`src/rtl/ln_app_scheduler.sv`:
```
// Round-robin scheduler sharing one LayerNorm apply unit between N_REQ statistics producers.
// Latches the winner's mu/inv_std/tag, pulses start, waits for valid (or timeout), then responds.
//
// state | meaning
// IDLE  | waiting for a request while the unit is not busy
// ISSUE | start pulse is high, timeout counter cleared
// RUN   | unit computing, counting towards timeout
// RESP  | response held until the consumer accepts it
module ln_app_scheduler #(
    parameter int N_REQ          = 2,
    parameter int MU_WIDTH       = 24,
    parameter int INV_STD_WIDTH  = 24,
    parameter int TAG_WIDTH      = 4,
    parameter int TIMEOUT_CYCLES = 1023
) (
    input  logic                             clk,
    input  logic                             rst,
    input  logic [N_REQ-1:0]                 req_valid_in,
    output logic [N_REQ-1:0]                 req_ready_out,
    input  logic [N_REQ*MU_WIDTH-1:0]        req_mu_in,
    input  logic [N_REQ*INV_STD_WIDTH-1:0]   req_inv_std_in,
    input  logic [N_REQ*TAG_WIDTH-1:0]       req_tag_in,
    output logic                             app_start_out,
    output logic [MU_WIDTH-1:0]              app_mu_out,
    output logic [INV_STD_WIDTH-1:0]         app_inv_std_out,
    output logic [$clog2(N_REQ)-1:0]         app_sel_out,
    input  logic                             app_busy_in,
    input  logic                             app_valid_in,
    output logic                             rsp_valid_out,
    input  logic                             rsp_ready_in,
    output logic [$clog2(N_REQ)-1:0]         rsp_id_out,
    output logic [TAG_WIDTH-1:0]             rsp_tag_out,
    output logic                             rsp_err_out,
    output logic                             err_sticky_out
);

    localparam int SEL_W = $clog2(N_REQ);
    localparam int CNT_W = $clog2(TIMEOUT_CYCLES + 1);
    localparam logic [CNT_W-1:0] TIMEOUT_VAL = CNT_W'(TIMEOUT_CYCLES);
    localparam logic [SEL_W-1:0] LAST_RESET  = SEL_W'(N_REQ - 1);

    typedef enum logic [1:0] {S_IDLE, S_ISSUE, S_RUN, S_RESP} state_t;

    state_t state, state_nxt;

    logic [SEL_W-1:0]         last_grant;
    logic [SEL_W-1:0]         grant_idx;
    logic [SEL_W-1:0]         cand_idx;
    logic                     grant_found;
    logic                     accept;
    logic                     run_valid;
    logic                     run_timeout;
    logic                     rsp_accept;
    logic [CNT_W-1:0]         cnt;
    logic [MU_WIDTH-1:0]      mu_sel;
    logic [INV_STD_WIDTH-1:0] inv_sel;
    logic [TAG_WIDTH-1:0]     tag_sel;

    // Rotating-priority search starting just after the previous winner
    always_comb begin
        grant_found = 1'b0;
        grant_idx   = '0;
        cand_idx    = '0;
        for (int k = 1; k <= N_REQ; k++) begin
            cand_idx = SEL_W'((int'(last_grant) + k) % N_REQ);
            if (!grant_found && req_valid_in[cand_idx]) begin
                grant_found = 1'b1;
                grant_idx   = cand_idx;
            end
        end
    end

    always_comb begin
        mu_sel  = '0;
        inv_sel = '0;
        tag_sel = '0;
        for (int i = 0; i < N_REQ; i++) begin
            if (grant_idx == SEL_W'(i)) begin
                mu_sel  = req_mu_in[i*MU_WIDTH +: MU_WIDTH];
                inv_sel = req_inv_std_in[i*INV_STD_WIDTH +: INV_STD_WIDTH];
                tag_sel = req_tag_in[i*TAG_WIDTH +: TAG_WIDTH];
            end
        end
    end

    always_ff @(posedge clk or posedge rst) begin
        if (rst) state <= S_IDLE;
        else     state <= state_nxt;
    end

    always_comb begin
        state_nxt     = state;
        req_ready_out = '0;
        accept        = 1'b0;
        run_valid     = 1'b0;
        run_timeout   = 1'b0;
        rsp_accept    = 1'b0;
        case (state)
            S_IDLE: begin
                if (grant_found && !app_busy_in) begin
                    req_ready_out[grant_idx] = 1'b1;
                    accept    = 1'b1;
                    state_nxt = S_ISSUE;
                end
            end
            S_ISSUE: state_nxt = S_RUN;
            S_RUN: begin
                // A valid arriving on the timeout cycle still counts as success
                if (app_valid_in) begin
                    run_valid = 1'b1;
                    state_nxt = S_RESP;
                end else if (cnt == TIMEOUT_VAL) begin
                    run_timeout = 1'b1;
                    state_nxt   = S_RESP;
                end
            end
            S_RESP: begin
                if (rsp_ready_in) begin
                    rsp_accept = 1'b1;
                    state_nxt  = S_IDLE;
                end
            end
            default: state_nxt = S_IDLE;
        endcase
    end

    always_ff @(posedge clk or posedge rst) begin
        if (rst) begin
            last_grant      <= LAST_RESET;
            app_start_out   <= 1'b0;
            app_mu_out      <= '0;
            app_inv_std_out <= '0;
            app_sel_out     <= '0;
            rsp_tag_out     <= '0;
            rsp_valid_out   <= 1'b0;
            rsp_err_out     <= 1'b0;
            err_sticky_out  <= 1'b0;
            cnt             <= '0;
        end else begin
            app_start_out <= accept;
            if (accept) begin
                app_mu_out      <= mu_sel;
                app_inv_std_out <= inv_sel;
                app_sel_out     <= grant_idx;
                rsp_tag_out     <= tag_sel;
                last_grant      <= grant_idx;
            end
            if (state == S_ISSUE) cnt <= '0;
            else if (state == S_RUN) cnt <= cnt + 1'b1;
            if (run_valid || run_timeout) begin
                rsp_valid_out <= 1'b1;
                rsp_err_out   <= run_timeout;
            end else if (rsp_accept) begin
                rsp_valid_out <= 1'b0;
                rsp_err_out   <= 1'b0;
            end
            if (run_timeout) err_sticky_out <= 1'b1;
        end
    end

    assign rsp_id_out = app_sel_out;

endmodule
```
`config.mk`:
```
export PLATFORM = asap7
export DESIGN_NAME = ln_app_scheduler
export DESIGN_NICKNAME = d
export VERILOG_FILES = /design/src/rtl/ln_app_scheduler.sv
export SDC_FILE = /design/constraint.sdc
export NUM_CORES = 1
export LEC_CHECK = 0
export BUFFER_PORTS_ARGS = -buffer_cell BUFx4_ASAP7_75t_R
export CAP_MARGIN = 20
export CORE_MARGIN = 1
export CORE_UTILIZATION = 46
export CORNER = WC
export CTS_CLUSTER_DIAMETER = 40
export DETAILED_ROUTE_END_ITERATION = 8
export PLACE_DENSITY = 0.86
export SETUP_SLACK_MARGIN = 15.0
export SLEW_MARGIN = 20
export SYNTH_ARGS = -nofsm -noshare
export SYNTH_HDL_FRONTEND = slang
export SYNTH_SLANG_ARGS = --single-unit
```
`constraint.sdc`:
```
# times in ps, capacitances in fF
create_clock -name clk -period 475 [get_ports clk]
set_input_delay 47.5 -clock clk [delete_from_list [all_inputs] [get_ports clk]]
set_output_delay 47.5 -clock clk [all_outputs]
set_load 2 [all_outputs]
```
==> metrics, run 1 <==
R2R Path Start cnt[1]; final net count between 700 and 800; Util after Layout 64.1%; largest net degree at the start of global routing between 50 and 60; Period minus WS final roughly 430 ps; area leader, netlist DFFASRHQNx1; Worst Path Arrival a little under 400 ps; global-route wire length before repair ~2.2 mm; area delta synth->final 37.6%; post_cts resized 0; PnR worst setup slack roughly 40 ps; TritonCTS clock tree built; Starting Density between 40% and 50%; last element of the critical path req_ready_out[0]; asr flop ratio synth 100%; syn avg cell area between 0.1 and 0.15 um2; final wirelength between 1 and 1.5 mm; final setup vio count 0; Fmax achieved 2300 MHz; Leakage Power between 800 and 900 nW; Syn Inst Count between 400 and 500; clk buf depth 2; share of layout cells above drive strength 1 48.0%; post-synth top area share 44.1%; Setup TNS 0 ps; die width around 13 um; worst slew pin tran 194 ps; RD Place Congestion about 0.56; CP required between 400 and 500 ps; antenna cells 0; Max Cap Viol 0; reg2reg path depth 4; R2R Path End cnt[5]; hold crit path type in2async; total chip power ~0.73 mW; fill count 678; Top FF cell, synth DFFASRHQNx1; largest cells by area after synthesis DFFASRHQNx1 (44%), OA211x2 (11%), OA21x2 (8.8%); skew final approximately 5.4 ps; most frequent cell after synthesis INVx1; clock tree sinks 70; Hold Vio Cnt, Final 0; GR Overflow Total 0; drt initial violations ~180; wire length on M2 around 500 um; outcome finished clean; Die Span Y between 10 and 15 um; Port Buf Inserts 170; Ports around 170; Yosys reg bits 70; CTS H-tree depth 3; Routed Antenna Nets 0; worst-skew pair later-pin latency 89 ps; Worst Path Max Fanout 10; Avg WL per Cell between 1.5 and 2 um; slew margin rel. between 30% and 40%; TritonCTS buffer count 9; clock transition at the registers of the reported paths around 32 ps; pre-CTS setup slack 69.9 ps; count of cell types in the netlist 27; FP Rows 42; maximum VDD drop roughly 0.0033 V; M3 wire length about 650 um; mapped cell area approximately 60 um2; smallest hold slack slightly above 4 ps; Root Buffer BUFx4; vias around 5000; Setup crit start state[0]; Yosys Warn Count 1; critical path launch point type register; Post-synth top cells INVx1 (73), DFFASRHQNx1 (70), AO21x1 (60), OA211x2 (57), NAND2x1 (54); crit end category primary output; Final Slew Violations 0; Die ar. 181 um2; Tot GR Track Use a little under a tenth; vias per cell approximately 6.5; M4 Wirelength about 180 um; power density over the cells just under 9000 nW/um2; post-DP HPWL 1.08 mm; Seq/Total Area, Yosys roughly 44%; critical path class reg2out; Core ar. 129 um2; DRC Markers 0; vias in the first global route roughly 4700; RSZ-0062 raised after global routing false; period utilisation layout 91.5%; DRT Pass-1 Iters 3; setup slack, reg-to-reg 74 ps
==> what timing repair did <==
item / 4_1_cts / 5_1_grt
hold buffers: 1 / 0
endpoints found under the setup margin: 0 / 1
endpoints found under the hold margin: 1 / 0
setup buffers: 0 / 2
==> through the flow <==
stage,instances,instance area (um2)
CTS,770,82.6
detailed placement,754,80.8
global route,772,82.8
finish,772,82.8
global placement,754,80.8
floorplan,525,63.2
==> sequential cells by signal, indices dropped and copies added, names as in the netlist <==
signal           count
last_grant           1
rsp_err_out          1
app_inv_std_out     24
app_mu_out          24
app_start_out        1
state                2
rsp_tag_out          4
cnt                 10
err_sticky_out       1
app_sel_out          1
rsp_valid_out        1
==> report_power, final <==
part / switching (mW) / internal (mW)
sequential: 0.0410 / 0.215
clock: 0.0429 / 0.0518
combinational: 0.163 / 0.212
total: 0.247 / 0.479
==> per-layer routing <==
layer / global-route usage (%) / part of all wire [%] / vias up
M1: - / - / 1913
M2: 22.0 / 36 / 2670
M3: 17.8 / 46 / 383
M4: 3.75 / 13 / 88
M5: 3.18 / 5.3 / 0
M6: 0 / 0 / 0
M7: 0 / 0 / -
==> worst min-delay path by stage <==
stage / from / end / slack [ps] / cells after the start
2_1_floorplan: rsp_ready_in / state[0] / 60 / 2
3_3_place_gp: app_sel_out / app_sel_out / 83 / 1
3_5_place_dp: rsp_valid_out / rsp_valid_out / 83 / 1
4_1_cts: rst / app_inv_std_out[17] / 6 / 2
5_1_grt: rst / app_inv_std_out[17] / 2 / 2
6_report: rst / app_inv_std_out[17] / 4 / 2
==> logic make-up after synthesis <==
family / after synthesis / share of synthesized area (%)
flops: 70 / 44.1
simple gates: 84 / 12.6
other cells: 1 / 0.0727
buf+inv: 116 / 11.5
xor+xnor: 1 / 0.267
compound gates: 184 / 31.5
==> area by class of cell <==
type                    count  area, um2  share of cell area (%)
tie cells                  70       3.06                    3.70
clock buffers              15       1.76                    2.13
inverters                  75       3.35                    4.05
flip-flops and latches     70       26.5                    32.1
repair buffers            189       19.0                    22.9
multi-input cells         269       26.7                    32.2
well taps                  84       2.45                    2.96
==> critical path, cell delays in order, from the launching register on <==
cell         delay (ps)
DFFASRHQNx1          96
BUFx2                55
OA211x2              71
AND3x1               31
BUFx4                43
==> layout by cell type (no fill, tap or decap), drive strengths merged <==
cell / n
BUF: 204
INV: 75
DFFASRHQN: 70
TIEHI: 70
AO21: 63
OA211: 57
NAND2: 54
OA21: 52
NOR2: 8
OAI21: 7
AND3: 7
OR4: 7
OR3: 4
AO32: 2
OR2: 2
AOI21: 2
OR5: 1
OA22: 1
AND2: 1
XNOR2: 1
Power figures use the tool's default switching activity.
==> run 2, diff against run 1 <==
--- a/config.mk
+++ b/config.mk
@@ -7,12 +7,14 @@
 export LEC_CHECK = 0
 export BUFFER_PORTS_ARGS = -buffer_cell BUFx4_ASAP7_75t_R
 export CAP_MARGIN = 20
+export CELL_PAD_IN_SITES_DETAIL_PLACEMENT = 0
+export CELL_PAD_IN_SITES_GLOBAL_PLACEMENT = 2
 export CORE_MARGIN = 1
-export CORE_UTILIZATION = 46
+export CORE_UTILIZATION = 28
 export CORNER = WC
 export CTS_CLUSTER_DIAMETER = 40
 export DETAILED_ROUTE_END_ITERATION = 8
-export PLACE_DENSITY = 0.86
+export PLACE_DENSITY = 0.85
 export SETUP_SLACK_MARGIN = 15.0
 export SLEW_MARGIN = 20
 export SYNTH_ARGS = -nofsm -noshare
==> constraint.sdc (replaced) <==
# times in ps, capacitances in fF
create_clock -name clk -period 475 [get_ports clk]
set_input_delay 47.5 -clock clk [delete_from_list [all_inputs] [get_ports clk]]
set_output_delay 47.5 -clock clk [all_outputs]
set_load 0.5 [all_outputs]
==> metrics, run 2 (synthesis gave the netlist of run 1 again) <==
vias 5160 (+2.1%); final setup vio count 0 (unchanged); final instance area 83.4 um2 (+0.76%); Max Cap Viol 0 (unchanged); clock transition at the registers of the reported paths 36 ps (+5 ps); worst slew pin tran 193 ps (-0.826 ps); DRC Markers 0 (unchanged); period utilisation layout 92.1% (+0.57 points); dpl cell area 81.5 um2 (+0.90%); power density over the cells 8390 nW/um2 (-4.4%); antenna cells 0 (unchanged); vias per cell 6.49 (-0.86%); share of layout cells above drive strength 1 48.0% (+0.076 points); clk buf depth 2 (unchanged); RD Place Congestion 0.566 (+1.0%); TritonCTS buffer count 9 (unchanged); die width 16.7 um (+24%); drt initial violations 79 (-57%); DRT Pass-1 Iters 3 (unchanged); slew margin rel. 39.6% (+0.26 points); area delta synth->final 38.6%; Root Buffer BUFx4; commonest non-fill, non-tap cell in the layout BUFx4; fin cells 795 (+3.0%); Routed Antenna Nets 0 (unchanged); Setup TNS 0 ps (unchanged); setup slack, reg-to-reg 76 ps (+3 ps); hold crit path type in2async; Tot GR Track Use 6.80% (-2.7 points); smallest hold slack 3.09 ps (-1.01 ps); total chip power 0.700 mW (-3.7%); Period minus WS final 437 ps (+2.68 ps); Leakage Power 877 nW (about the same); reg2reg path depth 4 (unchanged); skew final 6.63 ps (+1.19 ps); Avg WL per Cell 1.98 um (+9.0%); Worst Path Max Fanout 10 (unchanged); pre-CTS setup slack 67.1 ps (-2.73 ps); GR Overflow Total 0 (unchanged); CTS H-tree depth 3 (unchanged); clock tree sinks 70 (unchanged); global-route wire length before repair 2.44 mm (+9.4%); CP required 428 ps (about the same); outcome finished clean; Fmax achieved 2290 MHz (-0.61%); final net count 795 (unchanged); critical path launch point type register; Core ar. 209 um2 (+61%); Util after Layout 40.0% (-24 points); post-DP HPWL 1.20 mm (+11%); maximum VDD drop 0.00178 V (-47%); FP Rows 53 (+26%); TritonCTS clock tree built; Starting Density 28.8% (-18 points); vias in the first global route 4819 (+1.6%); worst-skew pair later-pin latency 94 ps (+5 ps); PnR worst setup slack 37.5 ps (-2.68 ps); most frequent cells in the layout BUFx4 (179), INVx1 (71), DFFASRHQNx1 (70), TIEHIx1 (70), AO21x1 (60); dpl cells 778 (+3.2%); Port Buf Inserts 170 (unchanged); Post-CTS Setup Repair Bufs 0 (unchanged); Die ar. 278 um2 (+54%); Final Slew Violations 0 (unchanged); final wirelength 1.57 mm (+12%); RSZ-0062 raised after global routing false; Worst Path Arrival 390 ps (+3 ps); Hold Vio Cnt, Final 0 (unchanged); largest net degree at the start of global routing 46 (-15%); fill count 1086 (+60%); top flop regs app_inv_std_out: 24 flops, app_mu_out: 24 flops, cnt: 10 flops; crit end category primary output; critical path class reg2out; Ports 171 (unchanged); Die Span Y 16.7 um (+24%)
run 2: cell types whose count changed in the layout (fill, tap and decap cells not counted), sizes merged:
cell	delta
BUF	-4
INV	+5
run 2: final timing paths:
path | startpoint | to
min in group clk | app_valid_in | err_sticky_out
worst min-delay path | rst | app_inv_std_out[1]
worst min register to register | app_sel_out | app_sel_out
worst max-delay path | state[0] | req_ready_out[0]
worst max register to register | cnt[1] | cnt[5]
max in group asynchronous | rst | app_mu_out[12]
run 2: critical path: stages, from the launching register on:
cell and delay, ps:
DFFASRHQNx1 98, BUFx2 56, OA211x2 70, AND3x1 31, BUFx4 40
run 2: timing repair:
action / 4_1_cts / 5_1_grt
hold buffers: 1 / 0
gates resized for setup: 0 / 0
hold endpoints to repair: 1 / 0
setup endpoints to repair: 0 / 0
run 2: final cells by class:
class	count	area (um2)	area share [%]
inverter	75	3.35	4.02
sequential	70	26.5	31.8
clock buffer	11	1.33	1.59
timing repair buffer	189	18.9	22.7
tie	70	3.06	3.67
clock inverter	5	0.481	0.577
multi-input combinational	269	26.7	32.0
tap	106	3.09	3.71
run 2: metal layers:
metal  wire (um)  part of all wire (%)  up-vias  GRT usage, %
M1             -                     -     1914             -
M2           659                    42     2813          16.1
M3           689                    44      323          12.2
M4           129                   8.2      104          2.24
M5            96                   6.1        2          3.05
M6             0                     0        4             0
M7             0                     0        -             0
run 2: power by group:
part | switching (mW) | internal (mW) | leakage, nW | total, mW
clock | 0.0530 | 0.0454 | 31.5 | 0.0985
combinational | 0.134 | 0.211 | 666 | 0.346
sequential | 0.0406 | 0.215 | 179 | 0.256
total | 0.228 | 0.471 | 877 | 0.700
==> run 3, diff against run 2 <==
--- a/config.mk
+++ b/config.mk
@@ -14,7 +14,7 @@
 export CORNER = WC
 export CTS_CLUSTER_DIAMETER = 40
 export DETAILED_ROUTE_END_ITERATION = 8
-export PLACE_DENSITY = 0.85
+export PLACE_DENSITY = 0.8
 export SETUP_SLACK_MARGIN = 15.0
 export SLEW_MARGIN = 20
 export SYNTH_ARGS = -nofsm -noshare
==> metrics, run 3 (synthesis gave the netlist of run 1 again) <==
power density over the cells 8260 nW/um2 (-1.6%); hold depth 4; crit end category primary output; FP Rows 53 (unchanged); final setup vio count 0 (unchanged); worst-skew pair later-pin latency 94 ps (about the same); largest net degree at the start of global routing 39 (-15%); global-route wire length before repair 2.48 mm (+1.8%); period utilisation layout 91.8% (-0.32 points); Routed Antenna Nets 0 (unchanged); clock transition at the registers of the reported paths 37 ps (about the same); GR Overflow Total 0 (unchanged); TritonCTS clock tree built; skew final 7.15 ps (+0.518 ps); Final Slew Violations 0 (unchanged); post-DP HPWL 1.20 mm (+0.47%); die width 16.7 um (unchanged); dpl cells 780 (+0.26%); R2R Path Start cnt[1]; DRC Markers 0 (unchanged); clk buf depth 2 (unchanged); outcome finished clean; fin cells 800 (+0.63%); Ports 171 (unchanged); Hold Vio Cnt, Final 0 (unchanged); fill count 1085 (-0.092%); hold_sp rsp_ready_in; Port Buf Inserts 170 (unchanged); Period minus WS final 436 ps (-1.51 ps); setup slack, reg-to-reg 79 ps (+3 ps); clock tree sinks 70 (unchanged); reg2reg path depth 4 (unchanged); R2R Path End cnt[5]; Die Span Y 16.7 um (unchanged); Fmax achieved 2290 MHz (+0.35%); Worst Path Arrival 388 ps (-2 ps); Root Buffer BUFx4; CP max-delay cell DFFASRHQNx1; share of layout cells above drive strength 1 48.6% (+0.52 points); Starting Density 28.8% (unchanged); RSZ-0062 raised after global routing false; worst slew pin tran 172 ps (-21.7 ps); Core ar. 209 um2 (unchanged); vias in the first global route 4930 (+2.3%); area delta synth->final 39.9%; vias per cell 6.35 (-2.1%); slew margin rel. 46.3% (+6.8 points); critical path class reg2out; Worst Path Max Fanout 10 (unchanged); most frequent cells in the layout BUFx4 (179), INVx1 (71), DFFASRHQNx1 (70), TIEHIx1 (70), AO21x1 (60); hold crit path type in2reg; top flop regs app_inv_std_out: 24 flops, app_mu_out: 24 flops, cnt: 10 flops; Crit path largest cell delay 99 ps (about the same); commonest non-fill, non-tap cell in the layout BUFx4; antenna cells 0 (unchanged); Avg WL per Cell 1.95 um (-1.6%); drt initial violations 104 (+32%); final net count 800 (+0.63%); RD Place Congestion 0.539 (-4.7%); CTS H-tree depth 3 (unchanged); WHS Endpoint state[0]; TritonCTS buffer count 9 (unchanged); critical path launch point type register; final wirelength 1.56 mm (-1.0%); Tot GR Track Use 6.92% (+0.12 points); maximum VDD drop 0.00200 V (+12%); Die ar. 278 um2 (unchanged); Setup TNS 0 ps (unchanged); Max Cap Viol 0 (unchanged); crit path cell chain BUFx2 -> OA211x2 -> AND3x1 -> BUFx4; vias 5083 (-1.5%); DRT Pass-1 Iters 3 (unchanged); CP required 428 ps (about the same); Leakage Power 891 nW (+1.6%)
-- run 3: layout make-up --
type	instances	area, um2	area share (%)
Inverter	75	3.35	3.98
Clock inverter	6	0.744	0.883
Timing Repair Buffer	194	19.6	23.3
Multi-Input combinational cell	269	26.7	31.7
Tie cell	70	3.06	3.64
Sequential cell	70	26.5	31.5
Clock buffer	10	1.09	1.30
Tap cell	106	3.09	3.67
-- run 3: power by group --
| group | internal [mW] | switching [mW] |
|---|---|---|
| clock network | 0.0377 | 0.0528 |
| registers | 0.215 | 0.0408 |
| logic | 0.214 | 0.134 |
| total | 0.467 | 0.228 |
-- run 3: how the worst max path moves through the flow --
stage                    startpoint                to  slack (ps)  depth (start not counted)
global placement    req_valid_in[1]  req_ready_out[0]          77                          6
finish                     state[0]  req_ready_out[0]          39                          4
detailed placement  req_valid_in[1]  req_ready_out[0]          74                          6
global route               state[0]  req_ready_out[0]          20                          4
floorplan                    cnt[0]            cnt[7]         103                          5
CTS                      last_grant  req_ready_out[0]          19                          4
-- run 3: routing by layer --
| layer | vias up | wire, um | global-route usage (%) |
|---|---|---|---|
| M1 | 1924 | - | - |
| M2 | 2739 | 613 | 15.6 |
| M3 | 314 | 721 | 13.1 |
| M4 | 106 | 128 | 2.24 |
| M5 | 0 | 95 | 3.06 |
| M6 | 0 | 0 | 0 |
| M7 | - | 0 | 0 |
-- run 3: critical path: cells and delay by family, from the launching register on --
kind / cells / cell delay (ps)
buffers and inverters: 2 / 95
AO/OA/AOI/OAI: 1 / 71
flip-flops: 1 / 99
AND/OR/NAND/NOR: 1 / 29
-- run 3: what timing repair did --
| action | in CTS | in global routing |
|---|---|---|
| hold buffers | 3 | 0 |
| pin swaps | 1 | 0 |
| endpoints found under the setup margin | 2 | 1 |
| setup buffers | 1 | 0 |
| gates resized for setup | 4 | 3 |
| gates cloned | 0 | 0 |
| hold endpoints to repair | 33 | 0 |
-- run 3: through the flow --
stage | hold WS [ps] | util, % | worst slack, ps | total power, mW | instance area [um2]
final | 13.2 | 40.3 | 39.0 | 0.695 | 84.2
after global routing | 6.37 | 40.3 | 19.5 | 0.728 | 84.2
after CTS | 9.32 | 40.3 | 19.3 | 0.702 | 84.1
after detailed placement | 84.2 | 39.3 | 74.0 | 0.610 | 81.9
after global placement | 83.8 | 39.3 | 76.6 | 0.607 | 81.9
after floorplan | 60.5 | - | 103 | 0.481 | 63.2
